File: src/rtl/seq_divider.sv
// Iterative unsigned restoring divider: one quotient bit per clock, valid/ready in and out.
// A zero divisor short-circuits to an all-ones quotient with the dividend as remainder.
module seq_divider #(
  parameter int WIDTH = 32
) (
  input  logic             clk,
  input  logic             rst_n,
  input  logic             in_valid,
  output logic             in_ready,
  input  logic [WIDTH-1:0] dividend,
  input  logic [WIDTH-1:0] divisor,
  output logic             out_valid,
  input  logic             out_ready,
  output logic [WIDTH-1:0] quotient,
  output logic [WIDTH-1:0] remainder,
  output logic             div_by_zero
);
  localparam int CW = $clog2(WIDTH + 1);

  typedef enum logic [1:0] {IDLE, BUSY, DONE} state_t;

  state_t           r_state;
  logic             r_load;
  logic [CW-1:0]    r_cnt;
  logic [WIDTH:0]   r_rem;
  logic [WIDTH-1:0] r_q;
  logic [WIDTH-1:0] r_div;

  logic [WIDTH+1:0] w_shift;
  logic [WIDTH:0]   w_diff;
  logic             w_neg;
  logic [WIDTH:0]   w_rem_nxt;
  logic [WIDTH-1:0] w_q_nxt;

  // Trial subtraction on the shifted {R,Q}; a borrow means restore R and shift in a 0.
  assign w_shift   = {r_rem, r_q[WIDTH-1]};
  assign w_neg     = (w_shift < {2'b00, r_div});
  assign w_diff    = w_shift[WIDTH:0] - {1'b0, r_div};
  assign w_rem_nxt = w_neg ? w_shift[WIDTH:0] : w_diff;
  assign w_q_nxt   = {r_q[WIDTH-2:0], ~w_neg};

  assign in_ready  = (r_state == IDLE);
  assign out_valid = (r_state == DONE);

  always_ff @(posedge clk or negedge rst_n) begin
    if (!rst_n) begin
      r_state     <= IDLE;
      r_load      <= 1'b0;
      r_cnt       <= '0;
      r_rem       <= '0;
      r_q         <= '0;
      r_div       <= '0;
      quotient    <= '0;
      remainder   <= '0;
      div_by_zero <= 1'b0;
    end else begin
      case (r_state)
        IDLE: if (in_valid) begin
          r_rem   <= '0;
          r_q     <= dividend;
          r_div   <= divisor;
          r_load  <= 1'b1;
          r_state <= BUSY;
        end
        BUSY: if (r_load) begin
          // Load edge: resolve divide-by-zero, otherwise arm the iteration counter.
          r_load <= 1'b0;
          if (r_div == '0) begin
            quotient    <= '1;
            remainder   <= r_q;
            div_by_zero <= 1'b1;
            r_state     <= DONE;
          end else begin
            r_cnt       <= CW'(WIDTH);
            div_by_zero <= 1'b0;
          end
        end else begin
          r_rem <= w_rem_nxt;
          r_q   <= w_q_nxt;
          r_cnt <= r_cnt - CW'(1);
          if (r_cnt == CW'(1)) begin
            quotient  <= w_q_nxt;
            remainder <= w_rem_nxt[WIDTH-1:0];
            r_state   <= DONE;
          end
        end
        DONE: if (out_ready) r_state <= IDLE;
        default: r_state <= IDLE;
      endcase
    end
  end
endmodule

File: config.mk
export PLATFORM = ihp-sg13g2
export DESIGN_NAME = seq_divider
export DESIGN_NICKNAME = d
export VERILOG_FILES = /design/src/rtl/seq_divider.sv
export SDC_FILE = /design/constraint.sdc
export NUM_CORES = 1
export LEC_CHECK = 0
export BUFFER_PORTS_ARGS = -buffer_cell sg13g2_buf_2
export CORE_ASPECT_RATIO = 0.7
export CORE_MARGIN = 22
export CORE_UTILIZATION = 30
export CTS_BUF_LIST = sg13g2_buf_4
export CTS_CLUSTER_DIAMETER = 100
export DETAILED_ROUTE_END_ITERATION = 12
export RECOVER_POWER = 100
export SLEW_MARGIN = 20
export SYNTH_ARGS = -nofsm -noshare
export SYNTH_HDL_FRONTEND = slang
export SYNTH_SLANG_ARGS = --single-unit
File: constraint.sdc
create_clock -name clk -period 2.6 [get_ports clk]
set_input_delay 0.13 -clock clk [delete_from_list [all_inputs] [get_ports clk]]
set_output_delay 0.13 -clock clk [all_outputs]
set_load 0.1 [all_outputs]
# Word-level counts from Yosys, hierarchy flattened
# Cells that the tools add are included.
# W data, S select, Z words.
dict set report classes {
  eq_ne 10
  order_cmp 1
  n_mux 24
  bitwise_logic 1
  reduce_logical 11
  add_sub_neg 2
}
# op n
set ops {}
lappend ops {{$mux W32} 8}
lappend ops {{$mux W33} 3}
lappend ops {{$pmux W33 S2} 1}
lappend ops {{$pmux W32 S2} 1}
lappend ops {{$lt A34 B32 Y1} 1}
lappend ops {{$sub A33 B32 Y33} 1}
lappend ops {{$logic_not A32 Y1} 1}
lappend ops {{$mux W6} 2}
lappend ops {{$mux W2} 5}
lappend ops {{$reduce_and A2 Y1} 4}
lappend ops {{$eq A6 B1 Y1 const B} 1}
lappend ops {{$ne A2 B2 Y1 const B} 3}
lappend ops {{$ne A3 B3 Y1 const B} 2}
lappend ops {{$pmux W2 S3} 1}
lappend ops {{$reduce_and A3 Y1} 2}
lappend ops {{$sub A6 B1 Y6 const B} 1}
lappend ops {{$ne A2 B1 Y1 const B} 2}
lappend ops {{$reduce_and A4 Y1} 1}
lappend ops {{$reduce_bool A2 Y1} 2}
lappend ops {{$eq A2 B1 Y1 const B} 1}
lappend ops {{$eq A2 B2 Y1 const B} 1}
lappend ops {{$logic_not A2 Y1} 1}
lappend ops {{$mux W1} 2}
lappend ops {{$pmux W1 S2} 1}
lappend ops {{$not A1 Y1} 1}
dict set report totals {
  regBits 171
  output_inout_bits 67
  wordCells 58
  input_bits 68
}

# Longest topological paths before layout
# Gate-level depths: netlist of the first run.
dict set report depth {
  depth_word 4
  mapped_depth 16
  mapped_depth_nobuf 11
}

# Worst setup path after synthesis of the first run
# No wires, ideal clock.
dict set report synth_path {
  path_kind {register to register}
  from {register r_div[0]}
  to {register r_rem[24]}
  path_buffers 4
  path_stages_with_launch 15
  synth_period_minus_slack_ps 2129
  setup_ps 124
  slack_ps 471
  arrival_time_ps 2005
  path_cell_list {dfrbpq_1 -> nor2b_2 -> a221oi_1 -> a221oi_1 -> buf_2 -> o21ai_1 -> a221oi_1 -> or4_1 -> buf_2 -> a21oi_2 -> nor4_2 -> buf_8 -> buf_8 -> nor4_1 -> or4_1}
}
dict set report synth_via {
  elab_chain_len 4
  elab_cells_between_ends 5
}
# item line
set synth_lines {}
lappend synth_lines {{start, declared} 27} ;# logic [WIDTH-1:0] r_div;
lappend synth_lines {{start signal, assigned} 61} ;# r_div <= divisor;
lappend synth_lines {{$sub A33 B32 Y33 or $lt A34 B32 Y1 (tied branches)} {38, 37}}
lappend synth_lines {{$mux W33 (*)} 39} ;# assign w_rem_nxt = w_neg ? w_shift[WIDTH:0] : w_diff;
lappend synth_lines {{$mux W33 (*)} 65} ;# BUSY: if (r_load) begin
lappend synth_lines {{$pmux W33 S2 (*)} 57} ;# case (r_state)
lappend synth_lines {{end signal, assigned} 78} ;# r_rem <= w_rem_nxt;
lappend synth_lines {{end, declared} 25} ;# logic [WIDTH:0] r_rem;
# Every way passes the cells marked *; elsewhere a longest branch is shown, timed or not. The select of a mux whose other input is x is not followed.
# A chain may end at the register's enable or synchronous reset.

# Final worst setup path of the first run
dict set report layout_path {
  from {register r_div[0]}
  to {register r_rem[1]}
}
# Same word-level chain as after synthesis.

==> results of run 1 <==
## worst max path at each step
stage | slack (ps) | start | endpoint | cells past startpoint
after floorplan | 470 | r_div[0] | r_rem[24] | 14
after global placement | 300 | r_div[0] | remainder[6] | 13
after detailed placement | 140 | r_div[0] | r_rem[1] | 13
after CTS | 100 | r_div[0] | r_rem[1] | 13
after global routing | -1 | r_div[0] | r_rem[1] | 14
final | 280 | r_div[0] | r_rem[1] | 14
## timing repair
action                                 in CTS  in global routing
setup endpoints to repair                   0                 30
endpoints found under the hold margin      64                  0
setup buffers                               0                  3
hold buffers                               64                  0
gates resized for setup                     0                  2
## registers in the layout, summed over array words and instances (netlist names)
register	flops
div_by_zero	1
quotient	32
r_cnt	6
r_div	32
r_load	1
r_q	32
r_rem	33
r_state	2
remainder	32
## cell families after synthesis
family,count (synthesis),synth area share [%]
and+or+nand+nor,412,20.1
buffers and inverters,206,7.60
muxes,27,2.74
DFF,171,46.9
AOI/OAI and AO/OA,311,17.8
xor gates and xnor gates,59,4.79
## cells in the mapped netlist, drive strengths merged, types with 9 or more instances
cell type / instances / share of area [%]
a21oi: 96 / 4.9
xnor2: 50 / 4.1
and3: 10 / 0.71
nand2b: 43 / 2.2
a22oi: 40 / 2.4
mux2: 27 / 2.7
nor2b: 31 / 1.6
inv: 103 / 3.1
nand2: 97 / 3.9
nor3: 42 / 2.1
nor4: 25 / 1.6
buf: 103 / 4.5
and2: 10 / 0.51
a221oi: 48 / 3.9
nor2: 98 / 4.0
xor2: 9 / 0.73
nand3: 27 / 1.4
dfrbpq: 171 / 47
o21ai: 120 / 6.1
or4: 12 / 0.98
## power by group
group          internal [mW]  switching, mW
Clock                  0.702          0.673
Combinational           2.61           5.37
Sequential              5.45          0.748
## per-stage QoR
step | instances | TNS (ps) | cell area, sq um
3_3_place_gp | 1352 | 0 | 19300
3_5_place_dp | 1353 | 0 | 19300
4_1_cts | 1477 | 0 | 21100
2_1_floorplan | 1186 | 0 | 17900
5_1_grt | 1480 | -1.45 | 21000
6_report | 1480 | 0 | 21000
## final cells by class
class	count	area share, %
Clock buffer	49	3.39
Clock inverter	11	0.285
Inverter	103	2.67
Multi-Input combinational cell	809	38.7
Sequential cell	171	39.9
Timing Repair Buffer	337	15.1
## per-layer routing
| layer | GRT usage (%) | routed length [microns] | vias up |
|---|---|---|---|
| Metal1 | - | - | 4801 |
| Metal2 | 15.7 | 21700 | 4272 |
| Metal3 | 12.7 | 22200 | 186 |
| Metal4 | 0 | 855 | 0 |
| Metal5 | 0 | 0 | - |
## worst max-delay path: cells and delay by family, from the launching register on
kind / cells / cell delay (ps)
flops: 1 / 210
xor+xnor: 1 / 120
buf+inv: 3 / 460
compound gates: 6 / 880
simple gates: 4 / 510
## layout by cell type (no fill, tap or decap), types with 23 or more instances in the layout
cell type,Yosys,layout
buf_1,95,199
dfrbpq_1,171,171
o21ai_1,120,120
inv_1,103,114
nor2_1,98,98
nand2_1,97,97
a21oi_1,95,95
buf_2,5,72
dlygate4sd3_1,0,64
buf_4,1,51
xnor2_1,50,50
a221oi_1,48,48
nand2b_1,43,43
nor3_1,42,42
a22oi_1,40,40
nor2b_1,30,30
nand3_1,27,27
mux2_1,27,27
nor4_1,23,23
==> flow_summary.ini, run 1 <==
[floorplanning]
pin_count = 135
core-area_sq_um = 58400
die_w_microns = 336
die-area_sq_um = 83300
initial_core_util_pct = 30.6
nWellTaps = 0
die_height_microns = 248
rows = 53

[worst_setup_path]
max_stage_delay_ps = 210
crit_fanout = 8
reg2reg_depth = 14
startpoint_type = flip-flop
path_cells = nor2b_2 > o21ai_1 > a221oi_1 > o21ai_1 > a221oi_1 > buf_2 > or4_1 > a21oi_2 > nor4_2 > buf_2 > buf_2 > nor2_1 > xnor2_1 > o21ai_1
crit_slowest_cell = dfrbpq_1
reg2reg_from = r_div[0]
ff2ff_setup_slack_ps = 280
cp.arrival_ps = 2590
end_kind = flip-flop
critPathRequiredTime_ps = 2870
path_class = reg -> reg
r2r-end = r_rem[1]

[cts]
clkSinkCount = 171
cts-root-buf = buf_4
tritoncts = done
numCtsBuffers = 49
clk_pin_slew_ps = 40
clkLatencyLatePin_ps = 410
h-tree-depth = 5
clockBufferDepth = 3

[sta]
min_period_ps = 2320
skew_ps = 10.5
hold_viol_final = 0
finalSetupViolations = 0
max_slew_margin_pct = 80.6
final.setup.worst_slack_ps = 280
max_freq_mhz = 431
fin_crit_sh_pct = 89.2
drv_fanout = 1
whs_ps = 105
max_slew.worst_pin.slew_ps = 487
maxSlewViolCount = 0

[yosys]
yosysWarnings = 1
synthFlopType = dfrbpq_1
synth-seq-area-share_pct = 46.9
ys_seq_elements = 171
avgSynthCellArea_sq_um = 15.1
syn_inst = 1186
syn-num-nets = 1254
ys_types = 32
netlist_area_sq_um = 17900

[layout]
synthToLayoutAreaGrowth_pct = 17.6
nFillCells = 3782
final_core_util_pct = 36.0
layout-drive-gt1-share_pct = 8.58
layout.nets = 1539
multiInputGateArea_sq_um = 8130
antenna_cells = 0
register_area_sq_um = 8380

[min_path]
hold_path_end = r_q[1]
hold_path_class = in -> reg
holdCritStartpoint = dividend[1]
holdPathStages = 3

[global_routing]
grt_pass1_wl_mm = 68.1
antenna_found_initial = 0
grt_remaining_overflow = 0
grt_max_degree = 17
grt_use_total_pct = 7.03
grt_pass1_vias = 9713

[placement]
gp_congestion = 0.524
pre_cts_slack_ps = 137
dpl.hpwl_mm = 36.3
portBuffers = 134

[outcome]
status = complete, but fails checks
failed_checks = fanout limit

[routing]
wirelength_mm = 44.8
drtAntennaViolNets = 0
vias = 9259
dr.pass1.iters = 4
route.detailed.drc = 0
viasPerCell = 6.26
wl_per_cell_microns = 30.3
drt-initial-drc-count = 429

[power]
p_total_mw = 15.5
p_leak_nw = 2440
peakVddDrop_uv = 29200
pwr_density_cell_nw_per_um2 = 740

[job]
drv_cap = 0
No activity file was read; power rests on OpenSTA's default activity.
==> run 2: changes to the inputs <==
Settings changed: GPL_TIMING_DRIVEN set to 0, PLACE_DENSITY set to 0.52.
==> run 2 against run 1 <==
Effect of this change:
- the flow still finishes with violations (fanout limit)
- first-iteration DRC count rose by 0.47%
- clock-buffer cell count did not move
- global-route usage rose by 0.90 points
- power rose by 4.2%
- routed wire length rose by 13%
- critical path depth did not move
- clock skew rose by 4.5 ps
==> flow_summary.ini, run 2 (synthesis gave the netlist of run 1 again) <==
[job]
drv_cap = 0

[floorplanning]
die-area_sq_um = 83300
pin_count = 135
rows = 53
die_height_microns = 248
initial_core_util_pct = 30.6
die_w_microns = 336
nWellTaps = 0
core-area_sq_um = 58400

[layout]
final_cell_mix = buf_1, dfrbpq_1, o21ai_1
synthToLayoutAreaGrowth_pct = 21.9
multiInputGateArea_sq_um = 8230
final_cells = 1556
largest_reg_flops = 33
nFillCells = 3832
layout.nets = 1615
layout-drive-gt1-share_pct = 9.51
largest-register = r_rem
antenna_cells = 0
final_common_cell = buf_1
register_area_sq_um = 8380

[cts]
tritoncts = done
clockBufferDepth = 3
h-tree-depth = 5
numCtsBuffers = 49
clkSinkCount = 171
cts-root-buf = buf_4
clk_pin_slew_ps = 50
clkLatencyLatePin_ps = 430

[worst_setup_path]
critPathRequiredTime_ps = 2880
critPathTopFamily = buffers and inverters
end_kind = flip-flop
path_class = reg -> reg
critPathBufInv = 8
max_stage_delay_ps = 220
cp.arrival_ps = 2730
startpoint_type = flip-flop
crit_slowest_cell = nor4_1
path_common_cell = buf_1
path_cells = buf_1 > buf_1 > nor4_1 > nand4_1 > nor2_2 > nand2_1 > a21o_1 > buf_1 > buf_1 > buf_1 > buf_2 > buf_1 > buf_1 > a22oi_1
crit_fanout = 8

[outcome]
failed_checks = fanout limit
status = complete, but fails checks

[global_routing]
metal4_usage_pct = 0.0103
grt_max_degree = 17
grt_util_metal3_pct = 15.0
antenna_found_initial = 0
grt_pass1_vias = 9892
metal2_usage_pct = 16.8
grt_remaining_overflow = 0
grt_busiest_layer = Metal2
grt_use_total_pct = 7.93
grt_pass1_wl_mm = 74.2

[power]
p_leak_nw = 2380
pwr-share-comb_pct = 54.6
p_sw_mw = 7.09
peakVddDrop_uv = 16300
pwr_density_cell_nw_per_um2 = 744
p_clk_share_pct = 8.9
p_int_mw = 9.10
switching_share_pct = 43.8
seqPwrFrac_pct = 36.5

[sta]
finalSetupViolations = 0
max_slew.worst_pin.slew_ps = 505
max_slew_margin_pct = 79.8
max_freq_mhz = 409
min_period_ps = 2440
drv_fanout = 1
hold_viol_final = 0
maxSlewViolCount = 0
fin_crit_sh_pct = 94.0
whs_ps = 59.3
skew_ps = 15.0

[routing]
vias = 9365
route.detailed.drc = 0
drt-initial-drc-count = 431
drtAntennaViolNets = 0
wirelength_mm = 50.6
dr.pass1.iters = 4
wl_per_cell_microns = 32.5
viasPerCell = 6.02

[placement]
dpl.cell_count = 1418
portBuffers = 134
dpl.hpwl_mm = 40.7
gp_congestion = 0.514

[min_path]
hold_path_class = in -> reg
## run 2: changes by cell type in the layout (fill, tap and decap cells not counted), sizes merged
cell	change
dlygate4sd3	+1
buf	+75
## run 2: final cells by class
cell class | instances | share of cell area (%)
plain buffers | 100 | 3.64
clock buffers | 49 | 3.27
clock inverters | 11 | 0.275
inverters | 103 | 2.58
multi-input cells | 809 | 37.8
flip-flops and latches | 171 | 38.5
repair buffers | 313 | 14.0
## run 2: power by group through the flow
stage	logic [mW]	clock network, mW	registers (mW)
finish	8.84	1.44	5.92
global route	9.66	1.55	6.01
CTS	8.80	1.44	5.91
detailed placement	8.58	0	5.96
global placement	8.24	0	5.97
floorplan	4.82	0	7.31
## run 2: through the flow
stage          instance area (sq um)  total power [mW]  setup TNS (ps)  setup WS, ps  utilization [%]
6_report                       21800              16.2               0           155             37.3
5_1_grt                        21800              17.2           -61.6         -33.0             37.3
4_1_cts                        21700              16.2               0          12.9             37.2
3_5_place_dp                   19800              14.5          -25010          -686             33.9
3_3_place_gp                   19100              14.2           -6990          -174             32.7
2_1_floorplan                  17900              12.1               0           471                -
## run 2: timing repair
item	4_1_cts	5_1_grt
hold buffers	65	0
gates resized for setup	12	17
setup buffers	9	7
pin swaps	7	10
setup endpoints to repair	84	68
endpoints found under the hold margin	65	0
## run 2: path summary, 6_finish.rpt
path | startpoint | cells past startpoint | to | slack, ps
min | dividend[1] | 3 | r_q[1] | 60
min in group asynchronous | rst_n | 3 | r_div[30] | 330
max | r_div[24] | 14 | quotient[31] | 160
max in group asynchronous | rst_n | 7 | r_q[15] | 1350
max reg2reg | r_div[24] | 14 | quotient[31] | 160
min reg2reg | remainder[7] | 2 | remainder[7] | 300
## run 2: metal layers
layer | part of all wire [%] | wire [microns] | vias up
Metal2 | 48 | 24100 | 4278
Metal4 | 1.1 | 545 | 4
Metal3 | 51 | 26000 | 133
Metal5 | 0.016 | 8 | -
Metal1 | - | - | 4950
## run 2: tightest hold or removal path: cells and delay by family
family	cells	cell delay, ps
AO/OA/AOI/OAI	2	220
buffers and inverters	1	80
==> run 3: changes to the inputs <==
Settings changed: ABC_AREA set to 1, CAP_MARGIN set to 40, CORE_ASPECT_RATIO 0.7 to 0.8.
==> run 3 against run 2 <==
Effect of this change:
- synthesized area is 7.4% lower
- synthesized cell count down 3.5%
- routed wire length fell by 9.7%
- critical path type unchanged
- die area decreased by 6.5%
- utilization rose by 1.7 points
- clock-buffer cell count is the same
- the flow finishes with violations (fanout limit, setup timing)
- non-clock buffer count increased by 8
- cell count increased by 1.2%
- global-route usage decreased by 0.19 points
- critical path depth is 23 higher
- fmax shrank 20%
==> flow_summary.ini, run 3 <==
[outcome]
status = complete, but fails checks
failed_checks = fanout limit, setup timing

[worst_setup_path]
reg2reg_from = r_div[0]
path_class = reg -> reg
critPathLaunch = r_div[0]
critPathRequiredTime_ps = 2870
crit_fanout = 2
max_stage_delay_ps = 200
end_kind = flip-flop
crit_slowest_cell = dfrbpq_2
startpoint_type = flip-flop
cp.arrival_ps = 3330
path_common_cell = buf_1

[sta]
max_slew.worst_pin.slew_ps = 512
drv_fanout = 1
min_period_ps = 3050
final.setup.worst_slack_ps = -453
fin_crit_sh_pct = 117
max_freq_mhz = 328
hold_viol_final = 0
maxSlewViolCount = 0
max_slew_margin_pct = 79.6
rsz0062_at_grt = yes
finalSetupViolations = 67
skew_ps = 15.7

[routing]
dr.pass1.iters = 4
drtAntennaViolNets = 0
drt-initial-drc-count = 315
vias = 8900
wirelength_mm = 45.7
viasPerCell = 5.65
wl_per_cell_microns = 29.1
route.detailed.drc = 0

[yosys]
synth_area_leaders = dfrbpq_1, o21ai_1, nand2_1
syn-num-nets = 1212
syn_inst = 1144
yosysTopAreaCellShare_pct = 50.7
avgSynthCellArea_sq_um = 14.5
netlist_area_sq_um = 16500
synthFlopType = dfrbpq_1
netlist.top_cell.by_area = dfrbpq_1
synth-seq-area-share_pct = 50.7
synthTopCellsByCount = nand2_1, o21ai_1, dfrbpq_1
ys_seq_elements = 171
yosysWarnings = 1
yosysMostFrequentCell = nand2_1
ys_types = 27

[layout]
layout.nets = 1633
stdcell_area_sq_um = 21200
synthToLayoutAreaGrowth_pct = 28.4
layout-drive-gt1-share_pct = 13.0
antenna_cells = 0
final_cell_mix = buf_1, nand2_1, o21ai_1
largest_reg_flops = 33
largest-register = r_rem
final_cells = 1574
final_common_cell = buf_1

[cts]
clockBufferDepth = 3
clkLatencyLatePin_ps = 410
cts-root-buf = buf_4
clkSinkCount = 171
clk_pin_slew_ps = 50
h-tree-depth = 5
numCtsBuffers = 49
tritoncts = done

[global_routing]
grt_max_degree = 17
grt_pass1_vias = 9648
grt_remaining_overflow = 0
grt_pass1_wl_mm = 68.6
grt_use_total_pct = 7.75
antenna_found_initial = 0

[floorplanning]
die_height_microns = 254
die_w_microns = 306
core-area_sq_um = 54500
die-area_sq_um = 77800
nWellTaps = 0
rows = 55
initial_core_util_pct = 30.3
pin_count = 135

[job]
drv_cap = 0

[placement]
gp_congestion = 0.524
portBuffers = 134
place_area_sq_um = 18300
dpl.cell_count = 1360
pre_cts_slack_ps = -1130
dpl.hpwl_mm = 35.4

[min_path]
hold_path_class = in -> async
## run 3: path summary, 6_finish.rpt
path,slack (ps),depth (start not counted),end
max in group asynchronous,1780,4,r_div[30]
min,170,2,remainder[30]
max reg2reg,-450,37,remainder[18]
min in group clk,270,4,r_div[18]
min reg2reg,290,2,remainder[23]
max,-450,37,remainder[18]
## run 3: what timing repair did
| action | CTS | global route |
|---|---|---|
| hold buffers | 66 | 0 |
| setup buffers | 97 | 12 |
| gates resized for setup | 58 | 25 |
| hold endpoints to repair | 66 | 0 |
| gates cloned | 0 | 0 |
| pin swaps | 26 | 26 |
| endpoints found under the setup margin | 67 | 67 |
## run 3: area by class of cell
class / count / area [sq um]
Clock inverter: 11 / 59.9
Buffer: 50 / 530
Sequential cell: 171 / 8380
Fill cell: 3546 / 33200
Timing Repair Buffer: 371 / 3750
Clock buffer: 49 / 711
Inverter: 163 / 904
Multi-Input combinational cell: 759 / 6900
## run 3: logic make-up after synthesis
logic type / count (synthesis) / synth area share (%)
buffers and inverters: 214 / 8.53
DFF: 171 / 50.7
and+or+nand+nor: 429 / 19.9
muxes: 22 / 2.41
xor gates and xnor gates: 31 / 2.72
AOI/OAI and AO/OA: 277 / 15.7
## run 3: per-layer routing
metal	part of all wire, %	global-route usage [%]	vias to the layer above	wire, microns
Metal1	-	-	4659	-
Metal2	48	17.0	4089	22100
Metal3	49	14.0	152	22400
Metal4	2.6	0.241	0	1190
Metal5	0	0	-	0
## run 3: worst max-delay path, delay by kind of cell, from the launching register on
| family | cells | cell delay [ps] |
|---|---|---|
| DFF | 1 | 200 |
| xor gates and xnor gates | 1 | 90 |
| AOI/OAI and AO/OA | 5 | 510 |
| buffers and inverters | 12 | 780 |
| and+or+nand+nor | 19 | 1320 |
## run 3: through the flow
| stage | utilization [%] | TNS, ps | hold WS (ps) |
|---|---|---|---|
| after floorplan | - | 0 | 227 |
| after global placement | 32.6 | -24560 | 279 |
| after detailed placement | 33.7 | -65990 | 281 |
| after CTS | 38.9 | -20400 | 121 |
| after global routing | 39.0 | -45490 | 174 |
| final | 39.0 | -22460 | 175 |
Power of run 3 is left out: the tool's default activity adds up to more than one toggle a clock period on the data nets, which glitch-free logic cannot reach.
